## src/rtl/writeback_multi.sv

```systemverilog
// writeback_multi: multi-lane writeback stage with architectural HI/LO and an
// optional serialized retirement trace.
//
// Parameters
//   LANES        number of retiring lanes (1..4)
//   TRACE_DEPTH  trace FIFO entries (power of 2, >= LANES, >= 2)
//
// Ports
//   clk, rst                 rising-edge clock, asynchronous active-low reset
//   mem_*                    per-lane fields from the memory stage (packed, lane 0 in LSBs)
//   stall, flush             hold / clear the WB register (flush wins)
//   wb_valid, wb_we,
//   wb_writereg, wb_result   registered regfile write ports
//   hilo_hi, hilo_lo         architectural HI/LO
//   stall_req                upstream stall request (trace FIFO nearly full)
//   dbg_pc, dbg_we,
//   dbg_wnum, dbg_wdata      trace FIFO head, all zero when the FIFO is empty
//
// Build option
//   WB_DEBUG_TRACE_EN  defined: trace FIFO, stall_req and dbg_* are built.
//                      undefined: stall_req and dbg_* tied to zero.
module writeback_multi #(
    parameter int LANES       = 2,
    parameter int TRACE_DEPTH = 4
) (
    input  logic                clk,
    input  logic                rst,
    input  logic [LANES-1:0]    mem_valid,
    input  logic [LANES*32-1:0] mem_pc,
    input  logic [LANES*5-1:0]  mem_writereg,
    input  logic [LANES*32-1:0] mem_result,
    input  logic [LANES*4-1:0]  mem_regwrite,
    input  logic [LANES-1:0]    mem_hi_we,
    input  logic [LANES-1:0]    mem_lo_we,
    input  logic [LANES*32-1:0] mem_hi,
    input  logic [LANES*32-1:0] mem_lo,
    input  logic                stall,
    input  logic                flush,
    output logic [LANES-1:0]    wb_valid,
    output logic [LANES*4-1:0]  wb_we,
    output logic [LANES*5-1:0]  wb_writereg,
    output logic [LANES*32-1:0] wb_result,
    output logic [31:0]         hilo_hi,
    output logic [31:0]         hilo_lo,
    output logic                stall_req,
    output logic [31:0]         dbg_pc,
    output logic [3:0]          dbg_we,
    output logic [4:0]          dbg_wnum,
    output logic [31:0]         dbg_wdata
);

    logic                advance;
    logic [LANES-1:0]    vld_p1;
    logic [LANES-1:0]    hi_we_p1;
    logic [LANES-1:0]    lo_we_p1;
    logic [LANES*32-1:0] pc_p1;
    logic [LANES*32-1:0] res_p1;
    logic [LANES*32-1:0] hi_p1;
    logic [LANES*32-1:0] lo_p1;
    logic [LANES*5-1:0]  wreg_p1;
    logic [LANES*4-1:0]  rw_p1;

    // ---- stage p1: WB register ----
    always_ff @(posedge clk or negedge rst) begin
        if (!rst) begin
            vld_p1   <= '0;
            hi_we_p1 <= '0;
            lo_we_p1 <= '0;
            pc_p1    <= '0;
            res_p1   <= '0;
            hi_p1    <= '0;
            lo_p1    <= '0;
            wreg_p1  <= '0;
            rw_p1    <= '0;
        end else if (flush) begin
            vld_p1 <= '0;
        end else if (advance) begin
            vld_p1   <= mem_valid;
            hi_we_p1 <= mem_hi_we;
            lo_we_p1 <= mem_lo_we;
            pc_p1    <= mem_pc;
            res_p1   <= mem_result;
            hi_p1    <= mem_hi;
            lo_p1    <= mem_lo;
            wreg_p1  <= mem_writereg;
            rw_p1    <= mem_regwrite;
        end
    end

    assign wb_valid    = vld_p1;
    assign wb_writereg = wreg_p1;
    assign wb_result   = res_p1;

    // Writes to GPR 0 are architecturally discarded, so they never reach the port.
    always_comb begin
        wb_we = '0;
        for (int l = 0; l < LANES; l++) begin
            if (vld_p1[l] && (wreg_p1[l*5 +: 5] != 5'd0))
                wb_we[l*4 +: 4] = rw_p1[l*4 +: 4];
        end
    end

    // ---- stage p2: HI/LO architectural state ----
    // Ascending loop: the last assignment (highest lane) wins on conflict.
    always_ff @(posedge clk or negedge rst) begin
        if (!rst) begin
            hilo_hi <= '0;
            hilo_lo <= '0;
        end else begin
            for (int l = 0; l < LANES; l++) begin
                if (vld_p1[l] && hi_we_p1[l]) hilo_hi <= hi_p1[l*32 +: 32];
                if (vld_p1[l] && lo_we_p1[l]) hilo_lo <= lo_p1[l*32 +: 32];
            end
        end
    end

`ifdef WB_DEBUG_TRACE_EN
    localparam int PW = (TRACE_DEPTH > 1) ? $clog2(TRACE_DEPTH) : 1;
    localparam int CW = $clog2(TRACE_DEPTH + 1);
    localparam int EW = 32 + 4 + 5 + 32;

    logic [EW-1:0]    fifo_mem [TRACE_DEPTH];
    logic [PW-1:0]    wr_ptr;
    logic [PW-1:0]    rd_ptr;
    logic [CW-1:0]    count;
    logic             commit;
    logic             pop;
    logic [LANES-1:0] push_en;
    logic [PW-1:0]    wr_idx [LANES];
    logic [CW-1:0]    num_push;
    logic [EW-1:0]    head;

    // Based on the registered count only, so no path from stall/flush.
    assign stall_req = (CW'(TRACE_DEPTH) - count) < CW'(LANES);
    assign advance   = !stall && !stall_req;
    assign commit    = advance || flush;
    assign pop       = (count != '0);

    // Pushing lanes are packed into consecutive slots in ascending lane order.
    always_comb begin
        num_push = '0;
        push_en  = '0;
        for (int l = 0; l < LANES; l++) begin
            wr_idx[l]  = wr_ptr + PW'(num_push);
            push_en[l] = commit && (wb_we[l*4 +: 4] != 4'd0);
            num_push   = num_push + CW'(push_en[l]);
        end
    end

    // ---- stage p2: trace FIFO ----
    always_ff @(posedge clk) begin
        for (int l = 0; l < LANES; l++) begin
            if (push_en[l])
                fifo_mem[wr_idx[l]] <= {pc_p1[l*32 +: 32], wb_we[l*4 +: 4],
                                        wreg_p1[l*5 +: 5], res_p1[l*32 +: 32]};
        end
    end

    always_ff @(posedge clk or negedge rst) begin
        if (!rst) begin
            wr_ptr <= '0;
            rd_ptr <= '0;
            count  <= '0;
        end else begin
            wr_ptr <= wr_ptr + PW'(num_push);
            rd_ptr <= rd_ptr + PW'(pop);
            count  <= count + num_push - CW'(pop);
        end
    end

    assign head      = pop ? fifo_mem[rd_ptr] : '0;
    assign dbg_pc    = head[72:41];
    assign dbg_we    = head[40:37];
    assign dbg_wnum  = head[36:32];
    assign dbg_wdata = head[31:0];
`else
    logic unused_trace;

    assign stall_req    = 1'b0;
    assign advance      = !stall;
    assign dbg_pc       = '0;
    assign dbg_we       = '0;
    assign dbg_wnum     = '0;
    assign dbg_wdata    = '0;
    assign unused_trace = ^pc_p1 ^ (TRACE_DEPTH > 0);
`endif

endmodule

```

## config.mk

```make
export PLATFORM = asap7
export DESIGN_NAME = writeback_multi
export DESIGN_NICKNAME = d
export VERILOG_FILES = /design/src/rtl/writeback_multi.sv
export SDC_FILE = /design/constraint.sdc
export NUM_CORES = 1
export LEC_CHECK = 0
export BUFFER_PORTS_ARGS = -buffer_cell BUFx2_ASAP7_75t_R
export CAP_MARGIN = 20
export CORE_AREA = 1 1 20.3 20.5
export CORNER = TC
export DETAILED_ROUTE_END_ITERATION = 7
export DIE_AREA = 0 0 21.3 21.5
export PLACE_DENSITY = 0.81
export SKIP_CTS_REPAIR_TIMING = 1
export SLEW_MARGIN = 0
export SYNTH_ARGS = -nofsm -noshare
export SYNTH_HDL_FRONTEND = slang
export SYNTH_SLANG_ARGS = --single-unit
```

## constraint.sdc

```tcl
# times in ps, capacitances in fF
create_clock -name clk -period 280 [get_ports clk]
set_clock_uncertainty 5 [all_clocks]
set_input_delay 14 -clock clk [delete_from_list [all_inputs] [get_ports clk]]
set_output_delay 14 -clock clk [all_outputs]
set_load 0.5 [all_outputs]
```

## asap7_excerpts/config.mk

```make
# Some lines of asap7/config.mk
# The design's config.mk overrides what is set with ?=.
export DONT_USE_CELLS          = *x1p*_ASAP7* *xp*_ASAP7*
export DONT_USE_CELLS          += SDF* ICG*
export PLACE_DENSITY ?= 0.60
export MIN_ROUTING_LAYER       ?= M2
export MIN_CLK_ROUTING_LAYER   ?= M4
export MAX_ROUTING_LAYER       ?= M7
```

## asap7_excerpts/tech.lef

```lef
# Some lines of asap7/lef/asap7_tech_1x_201209.lef
LAYER M2
  TYPE ROUTING ;
  DIRECTION HORIZONTAL ;
  WIDTH 0.018 ;
  PITCH 0.045 0.036 ;
END M2
LAYER M3
  TYPE ROUTING ;
  DIRECTION VERTICAL ;
  PITCH 0.036 ;
  WIDTH 0.018 ;
END M3
LAYER M4
  TYPE ROUTING ;
  DIRECTION HORIZONTAL ;
  PITCH 0.048 ;
  WIDTH 0.024 ;
END M4
LAYER M5
  TYPE ROUTING ;
  DIRECTION VERTICAL ;
  PITCH 0.048 ;
  WIDTH 0.024 ;
END M5
LAYER M6
  TYPE ROUTING ;
  DIRECTION HORIZONTAL ;
  PITCH 0.064 ;
  WIDTH 0.032 ;
END M6
LAYER M7
  TYPE ROUTING ;
  DIRECTION VERTICAL ;
  PITCH 0.064 ;
  WIDTH 0.032 ;
  TYPE ROUTING ;
  DIRECTION VERTICAL ;
END M7
# Some lines of asap7/lef/asap7sc7p5t_28_R_1x_220121a.lef
SITE asap7sc7p5t
  CLASS CORE ;
  SIZE 0.054 BY 0.270 ;
END asap7sc7p5t
```

## asap7_excerpts/setRC.tcl

```tcl
# Some lines of asap7/setRC.tcl
# Resistance in kohm and capacitance in fF, per um of wire. Final timing uses extracted values instead.
set_layer_rc -layer M2 -resistance 4.62311E-02 -capacitance 1.84542E-01
set_layer_rc -layer M3 -resistance 3.63251E-02 -capacitance 1.53955E-01
set_layer_rc -layer M4 -resistance 2.03083E-02 -capacitance 1.89434E-01
set_layer_rc -layer M5 -resistance 1.93005E-02 -capacitance 1.71593E-01
set_layer_rc -layer M6 -resistance 1.18619E-02 -capacitance 1.76146E-01
set_layer_rc -layer M7 -resistance 1.25311E-02 -capacitance 1.47030E-01
set_wire_rc -signal -resistance 3.23151E-02 -capacitance 1.73323E-01
set_wire_rc -clock -resistance 5.13971E-02 -capacitance 1.44549E-01
```

## asap7_excerpts/cells.lib

```liberty
/* Parts of the Liberty data used for synthesis and timing (excerpt, values as in the source).
   Cells: for some kinds of gate, the type with the most total area after synthesis. Some cells of
   the worst setup path after layout are included. Delay tables are given for some arcs of that
   path, cut to the rows and columns near its slews and loads. All files have the units and
   conditions of the first. Other cells, attributes and tables are omitted. */
/* asap7/lib/NLDM/asap7sc7p5t_AO_RVT_TT_nldm_211120.lib.gz */
library (asap7sc7p5t_AO_RVT_TT_nldm_211120) {
  delay_model : table_lookup;
  capacitive_load_unit (1,ff);
  leakage_power_unit : "1pW";
  time_unit : "1ps";
  voltage_unit : "1V";
  input_threshold_pct_fall : 50;
  input_threshold_pct_rise : 50;
  nom_temperature : 25;
  nom_voltage : 0.7;
  output_threshold_pct_fall : 50;
  output_threshold_pct_rise : 50;
  slew_lower_threshold_pct_fall : 10;
  slew_lower_threshold_pct_rise : 10;
  slew_upper_threshold_pct_fall : 90;
  slew_upper_threshold_pct_rise : 90;
  operating_conditions (PVT_0P7V_25C) {
    process : 1;
    temperature : 25;
    voltage : 0.7;
  }
  lu_table_template (delay_template_7x7_x1) {
    variable_1 : input_net_transition;
    variable_2 : total_output_net_capacitance;
  }
  cell (AO21x1_ASAP7_75t_R) {
    area : 0.08748;
    leakage_power () {
      value : 121.333;
    }
    pin (Y) {
      direction : output;
      function : "(A1 * A2) + (B)";
    }
    pin (A1) {
      direction : input;
      capacitance : 0.556025;
      rise_capacitance : 0.556025;
      fall_capacitance : 0.547479;
    }
    pin (A2) {
      direction : input;
      capacitance : 0.57002;
      rise_capacitance : 0.57002;
      fall_capacitance : 0.56961;
    }
    pin (B) {
      direction : input;
      capacitance : 0.570737;
      rise_capacitance : 0.56451;
      fall_capacitance : 0.570737;
    }
  }
  cell (AO21x2_ASAP7_75t_R) {
    area : 0.10206;
    pin (Y) {
      direction : output;
      function : "(A1 * A2) + (B)";
      timing () {
        related_pin : "A2";
        timing_sense : positive_unate;
        timing_type : combinational;
        cell_rise (delay_template_7x7_x1) {
          index_1 ("5, 10, 20");
          index_2 ("5.76, 11.52");
          values ( \
            "30.2873, 42.0442", \
            "31.8689, 43.641", \
            "34.9262, 46.6933" \
          );
        }
      }
    }
    pin (A1) {
      direction : input;
      capacitance : 0.556339;
      rise_capacitance : 0.556339;
      fall_capacitance : 0.548766;
    }
    pin (A2) {
      direction : input;
      capacitance : 0.5718;
      rise_capacitance : 0.5718;
      fall_capacitance : 0.571398;
    }
    pin (B) {
      direction : input;
      capacitance : 0.572446;
      rise_capacitance : 0.565206;
      fall_capacitance : 0.572446;
    }
  }
}
/* asap7/lib/NLDM/asap7sc7p5t_INVBUF_RVT_TT_nldm_220122.lib.gz */
library (asap7sc7p5t_INVBUF_RVT_TT_nldm_211120) {
  lu_table_template (delay_template_7x7_x1) {
    variable_1 : input_net_transition;
    variable_2 : total_output_net_capacitance;
  }
  cell (BUFx2_ASAP7_75t_R) {
    area : 0.0729;
    leakage_power () {
      value : 136.426;
    }
    pin (Y) {
      direction : output;
      function : "A";
    }
    pin (A) {
      direction : input;
      capacitance : 0.534279;
      rise_capacitance : 0.534279;
      fall_capacitance : 0.53423;
    }
  }
  cell (BUFx3_ASAP7_75t_R) {
    area : 0.08748;
    pin (Y) {
      direction : output;
      function : "A";
      timing () {
        related_pin : "A";
        timing_sense : positive_unate;
        timing_type : combinational;
        cell_fall (delay_template_7x7_x1) {
          index_1 ("5, 10, 20");
          index_2 ("1.44, 2.88");
          values ( \
            "16.6395, 18.8667", \
            "18.3329, 20.5664", \
            "22.0225, 24.2364" \
          );
        }
      }
    }
    pin (A) {
      direction : input;
      capacitance : 0.62959;
      rise_capacitance : 0.62959;
      fall_capacitance : 0.629566;
    }
  }
}
/* asap7/lib/NLDM/asap7sc7p5t_OA_RVT_TT_nldm_211120.lib.gz */
library (asap7sc7p5t_OA_RVT_TT_nldm_211120) {
  cell (OA21x2_ASAP7_75t_R) {
    area : 0.10206;
    leakage_power () {
      value : 177.822;
    }
    pin (Y) {
      direction : output;
      function : "(A1 * B) + (A2 * B)";
    }
    pin (A1) {
      direction : input;
      capacitance : 0.554684;
      rise_capacitance : 0.547145;
      fall_capacitance : 0.554684;
    }
    pin (A2) {
      direction : input;
      capacitance : 0.584891;
      rise_capacitance : 0.583924;
      fall_capacitance : 0.584891;
    }
    pin (B) {
      direction : input;
      capacitance : 0.572654;
      rise_capacitance : 0.572654;
      fall_capacitance : 0.565111;
    }
  }
}
/* asap7/lib/NLDM/asap7sc7p5t_SEQ_RVT_TT_nldm_220123.lib */
library (asap7sc7p5t_SEQ_RVT_TT_nldm_220123) {
  lu_table_template (delay_template_7x7) {
    variable_1 : input_net_transition;
    variable_2 : total_output_net_capacitance;
  }
  cell (DFFASRHQNx1_ASAP7_75t_R) {
    area : 0.37908;
    leakage_power () {
      value : 288.555;
    }
    pin (QN) {
      direction : output;
      function : "IQN";
      timing () {
        related_pin : "CLK";
        timing_sense : non_unate;
        timing_type : rising_edge;
        cell_rise (delay_template_7x7) {
          index_1 ("10, 20");
          index_2 ("1.44, 2.88");
          values ( \
            "58.1956, 66.7304", \
            "61.5683, 70.0939" \
          );
        }
      }
    }
    pin (CLK) {
      direction : input;
      capacitance : 0.462899;
      rise_capacitance : 0.462899;
      fall_capacitance : 0.461096;
    }
    pin (D) {
      direction : input;
      capacitance : 0.561679;
      rise_capacitance : 0.561679;
      fall_capacitance : 0.558755;
    }
    pin (RESETN) {
      direction : input;
      capacitance : 0.73979;
      rise_capacitance : 0.73979;
      fall_capacitance : 0.737324;
    }
    pin (SETN) {
      direction : input;
      capacitance : 1.07945;
      rise_capacitance : 1.07724;
      fall_capacitance : 1.07945;
    }
    ff (IQN,IQNN) {
      clear : "!SETN";
      clocked_on : "CLK";
      next_state : "!D";
      preset : "!RESETN";
    }
  }
}
/* asap7/lib/NLDM/asap7sc7p5t_SIMPLE_RVT_TT_nldm_211120.lib.gz */
library (asap7sc7p5t_SIMPLE_RVT_TT_nldm_211120) {
  lu_table_template (delay_template_7x7_x1) {
    variable_1 : input_net_transition;
    variable_2 : total_output_net_capacitance;
  }
  cell (AND4x1_ASAP7_75t_R) {
    area : 0.10206;
    pin (Y) {
      direction : output;
      function : "(A * B * C * D)";
      timing () {
        related_pin : "B";
        timing_sense : positive_unate;
        timing_type : combinational;
        cell_rise (delay_template_7x7_x1) {
          index_1 ("20, 40, 80");
          index_2 ("0.72, 1.44");
          values ( \
            "31.2459, 35.3909", \
            "35.6354, 39.8292", \
            "42.0412, 46.3338" \
          );
        }
      }
    }
    pin (A) {
      direction : input;
      capacitance : 0.59462;
      rise_capacitance : 0.593463;
      fall_capacitance : 0.59462;
    }
    pin (B) {
      direction : input;
      capacitance : 0.552521;
      rise_capacitance : 0.552521;
      fall_capacitance : 0.541169;
    }
    pin (C) {
      direction : input;
      capacitance : 0.549304;
      rise_capacitance : 0.549304;
      fall_capacitance : 0.53609;
    }
    pin (D) {
      direction : input;
      capacitance : 0.567779;
      rise_capacitance : 0.567779;
      fall_capacitance : 0.554802;
    }
  }
  cell (NOR2x1_ASAP7_75t_R) {
    area : 0.08748;
    leakage_power () {
      value : 82.0628;
    }
    pin (Y) {
      direction : output;
      function : "(!A * !B)";
      timing () {
        related_pin : "B";
        timing_sense : negative_unate;
        timing_type : combinational;
        cell_fall (delay_template_7x7_x1) {
          index_1 ("20, 40");
          index_2 ("0.72, 1.44, 2.88");
          values ( \
            "11.6821, 14.8341, 19.867", \
            "15.2783, 19.5744, 26.2043" \
          );
        }
      }
    }
    pin (A) {
      direction : input;
      capacitance : 1.00136;
      rise_capacitance : 0.963743;
      fall_capacitance : 1.00136;
    }
    pin (B) {
      direction : input;
      capacitance : 1.01718;
      rise_capacitance : 1.01718;
      fall_capacitance : 1.01471;
    }
  }
}
```

## Yosys cells after proc, flatten, opt, wreduce, memory -nomap -nowiden

Index checks and enable logic that the tools add are counted.

- Memory bits (writable): 0
- Memories kept: 0
- Register bits after elaboration: 280
- Input bits: 284
- Logic and storage cells: 32
- Bits in latches: 0
- Output and inout bits: 222
- Memory bits (read-only): 0

- Bitwise operators: 2
- Magnitude comparators: 0
- Shift operators: 0
- Multiply operators: 0
- Reduce and logical (&&, ||, !) cells: 11
- Equality and inequality tests: 1
- Divide/modulo/power cells: 0
- Multiplexer cells: 8
- Add/sub/neg operators: 0

Operators with widths:

| operator | number |
|---|---|
| $mux 32 | 4 |
| $reduce_bool 5->1 | 2 |
| $mux 4 | 2 |
| $logic_and 1x1->1 | 6 |
| $mux 2 | 2 |
| $reduce_bool 2->1 | 2 |
| $ne 2x1->1 const B | 1 |
| $not 1->1 | 2 |
| $reduce_and 2->1 | 1 |

## Longest topological paths before layout

- Depth after elaboration: 3
- Gate-level depth with buffers: 6
- Gate-level depth less buffers: 3

## Worst setup path before layout

No wires, ideal clock.

- Kind: reg2reg
- Start point: register vld_p1[1], in the netlist wb_valid[1]
- End point: register hilo_hi[10]
- Data required time: 256.2 ps
- Period minus slack after synthesis: 222.0 ps
- Path buffers: 3
- Arrival: 198.2 ps
- Cell stages (with the launch flop): 7
- Slack: 58.0 ps
- Setup time: 18.8 ps
- Cell sequence: DFFASRHQNx1 > BUFx6f > BUFx3 > BUFx2 > OA21x2 > AOI21x1 > AO21x2

- Longest elaborated chain between the ends: 2
- Elaborated cells between the ends (all ways): 3
- Those cells by class: 1 x mux; 2 x reduce/logical

RTL lines:

| what | line | source |
|---|---|---|
| start, declared | 53 | `logic [LANES-1:0] vld_p1;` |
| start signal, assigned | 78 | `vld_p1 <= mem_valid;` |
| $logic_and 1x1->1 * | 111 | `if (vld_p1[l] && hi_we_p1[l]) hilo_hi <= hi_p1[l*32 +: 32];` |
| $mux 32 or $reduce_bool 2->1 (tied branches) | n/a |  |
| end signal, assigned | 111 |  |
| end, declared | 43 | `output logic [31:0] hilo_hi,` |

Mark *: on every way between the ends. The rest lies on a longest branch, timed or not.
A chain may end at the register's enable or synchronous reset.

## Final worst setup path

- Start point: register wreg_p1[6], in the netlist wb_writereg[6]
- End point: output port wb_we[4]

- Longest elaborated chain between the ends: 3

RTL lines:

| what | line | source |
|---|---|---|
| start, declared | 60 | `logic [LANES*5-1:0] wreg_p1;` |
| start signal, assigned | 85 | `wreg_p1 <= mem_writereg;` |
| $reduce_bool 5->1 | 98 | `if (vld_p1[l] && (wreg_p1[l*5 +: 5] != 5'd0))` |
| $logic_and 1x1->1 | 98 |  |
| $mux 4 | 98 |  |
| end, declared | 40 | `output logic [LANES*4-1:0] wb_we,` |

Every way passes these cells.

## Cells and area after synthesis, for the excerpt's cell types

Cells by type:

| cell type | number | area (um^2) |
|---|---|---|
| DFFASRHQNx1 | 280 | 106.142 |
| NOR2x1 | 289 | 25.282 |
| AO21x1 | 240 | 20.995 |
| BUFx2 | 139 | 10.133 |
| OA21x2 | 64 | 6.532 |
| AO21x2 | 40 | 4.082 |
| BUFx3 | 7 | 0.612 |
| AND4x1 | 2 | 0.204 |
| other types (8) | 224 | 15.848 |
| total | 1285 | 189.832 |

## Slew, load and delay along the final worst setup path

With extracted wires. A load is pins plus wire; the timer also models wire resistance, so a delay can differ from the table's value at that load.

- Kind: reg2out
- Launch clock arrival: 94.0 ps

Arc by arc:

| cell type | timing arc | edge in and out | input wire delay (ps) | slew at the input (ps) | fanout | load capacitance (fF) | cell delay (ps) |
|---|---|---|---|---|---|---|---|
| DFFASRHQNx1 | CLK->QN | rise->rise | 0.0 | 15.6 | 3 | 2.56 | 66.5 |
| AND4x1 | B->Y | rise->rise | 0.4 | 37.0 | 1 | 0.72 | 34.9 |
| AO21x2 | A2->Y | rise->rise | 0.1 | 14.8 | 4 | 5.77 | 33.0 |
| NOR2x1 | B->Y | rise->fall | 0.6 | 31.5 | 1 | 1.19 | 16.2 |
| BUFx3 | A->Y | fall->fall | 0.1 | 19.7 | 1 | 1.29 | 21.6 |

- Arrival: 267.7 ps
- Data required time: 261.0 ps
- Slack: -6.7 ps

==> qor.yml <==
p_comb_frac: 0.303
fin_hold_ws_ps: -65.50
dr.pass1.iters: 4
wl_m2_mm: 1.481
grt_first_pass_wirelength_mm: 6.470
die_area_um2: 458.0
start_util: 0.5151
port_buffers: 367
wl_m4_um: 720
cts_tree: "done"
synth_ff_type: "DFFASRHQNx1"
synthTopCellsByArea: "DFFASRHQNx1, NOR2x1, AO21x1"
period_share: 1.024
die_height_um: 21.50
cp-end-kind: "output pin"
synth_cells: 1285
finalSetupViolCount: 5
synth.most_common_cell: "NOR2x1"
max_freq_ghz: 3.488
die_w_um: 21.30
avgViaCountPerCell: 6.233
rows: 71
fillerInstances: 1455
clock_latency_ps: 94
nets: 2646
remaining_drc_errors: 0
path_max_fanout: 4
num_vias: 15740
slew_headroom: 0.4757
synthToLayoutAreaGrowth_pct: 42.07
crit_type: "flop to output pin"
cp.required_ps: 261
grt.total_usage: 0.1084
grt_pass1_vias: 12610
place.gp.congestion: 0.5814
design_area_um2: 269.7
startpoint_type: "flop"
synth_warnings: 1
worstMarginPinSlew_ps: 167.8
clock-sinks: 280
drive_above_1_share: 0.4228
clk_pin_slew_ps: 16
initialDrtViolationCount: 420
syn-cell-area_um2: 189.8
antenna_left: 0
peakVddDrop_mv: 4.560
synth_seq_area_share: 0.5591
grt_max_degree: 79
maxCapViolations: 0
hpwl_mm: 3.116
pre_cts_ws_ps: 35.84
violations: "negative hold slack, negative setup slack"
ys_async_sr_fraction: 1.000
dpl_cell_area_um2: 229.0
hold_viol: 216
cts-buffers-inserted: 35
wl_m3_mm: 2.566
status: "finished, violations left"
core_area_um2: 368.5
p_seq_frac: 0.415
syn_avg_cell_area_um2: 0.1477
wire_per_inst_um: 2.011
leakagePower_nw: 176.7
root_buffer: "BUFx4"
tns_ps: -21.89
yosysTopAreaCell: "DFFASRHQNx1"
setup_ws_ps: -6.702
p_int_mw: 2.391
clkPwrFrac: 0.282
antennaDiodeCount: 0
grt-ovfl-total: 0
min_period_ps: 286.7
finalMaxSlewViolations: 0
synth_commonest_cells: "NOR2x1, DFFASRHQNx1, AO21x1, INVx1, BUFx2"
power.density_mw_per_mm2: 12690
ys_ff_latch: 280
totalWireLength_mm: 5.079
cts_buffer_depth: 3
ys_types: 16
hold_class: "input pin to flop"
power_switching_mw: 1.032
crit_arrival_ps: 268
synth_top_area_share: 0.5591
grt_setup_unrepaired: "true"
switching_share: 0.3014
ios: 506
htreeDepth: 2
[flip-flops by register name (all words and copies together) (netlist names)]
| signal | flops |
|---|---|
| lo_we_p1 | 2 |
| lo_p1 | 64 |
| wb_writereg | 10 |
| hi_p1 | 64 |
| wb_result | 64 |
| hi_we_p1 | 2 |
| hilo_lo | 32 |
| rw_p1 | 8 |
| hilo_hi | 32 |
| wb_valid | 2 |
[logic make-up after synthesis]
family	count (synthesis)	synth area share
other	2	0.0004608
buffers and inverters	296	0.09570
and+or+nand+nor	295	0.1361
AOI/OAI and AO/OA	412	0.2086
DFF	280	0.5591
[layout make-up]
cell class	instances	area, µm²	area share
tie	354	15.48	0.05741
sequential	280	106.1	0.3936
tap	142	4.141	0.01535
inverter	141	6.167	0.02287
timing repair buffer	843	63.89	0.2369
clock inverter	1	0.07290	0.0002703
multi-input combinational	707	65.46	0.2427
clock buffer	58	8.340	0.03092
[through the flow]
step                cells  total power [mW]  utilization
floorplan            1637             2.004            -
global placement     2030             2.277       0.6213
detailed placement   2030             2.290       0.6213
CTS                  2089             3.238       0.6442
global route         2526             3.523       0.7318
finish               2526             3.423       0.7318
[cells in the final DEF (no fill, tap or decap)]
| cell | synthesis | layout |
|---|---|---|
| AO21x1 | 240 | 238 |
| BUFx3 | 7 | 40 |
| BUFx8 | 0 | 37 |
| BUFx2 | 139 | 795 |
| TIELOx1 | 1 | 74 |
| AOI21x1 | 66 | 66 |
| NAND2x1 | 4 | 4 |
| INVx1 | 141 | 141 |
| BUFx6f | 7 | 19 |
| INVx3 | 0 | 1 |
| TIEHIx1 | 1 | 280 |
| BUFx10 | 0 | 5 |
| NOR2x1 | 289 | 289 |
| AND4x1 | 2 | 2 |
| OA21x2 | 64 | 64 |
| AO21x2 | 40 | 42 |
| OAI22x1 | 2 | 2 |
| BUFx4 | 0 | 5 |
| DFFASRHQNx1 | 280 | 280 |
[power by group through the flow]
stage	Sequential [mW]	Clock [mW]	Combinational (mW)
after floorplan	1.41	0	0.592
after global placement	1.43	0	0.844
after detailed placement	1.44	0	0.854
after CTS	1.42	0.963	0.857
after global routing	1.43	1.00	1.09
final	1.42	0.966	1.04
[metal layers]
metal | part of all wire | track usage | vias up
M1 | - | - | 5795
M2 | 0.29 | 0.2259 | 8180
M3 | 0.51 | 0.2090 | 1465
M4 | 0.14 | 0.05822 | 304
M5 | 0.061 | 0.04556 | 0
M6 | 0 | 0 | 0
M7 | 0 | 0 | -
[path summary, 6_finish.rpt]
path,slack (ps),start,cells after the start,to
max,-7,wb_writereg[6],4,wb_we[4]
min,-66,mem_writereg[1],2,wb_writereg[1]
min in group asynchronous,26,rst,6,hi_p1[44]
min reg2reg,68,hi_p1[32],2,hilo_hi[0]
max in group asynchronous,151,rst,7,wb_result[2]
max reg2reg,18,wb_valid[1],6,hilo_hi[8]
[worst max-delay path, stage by stage (launching register included)]
cell and delay (ps):
DFFASRHQNx1 67, AND4x1 35, AO21x2 33, NOR2x1 16, BUFx3 22
Power figures use the tool's default switching activity.
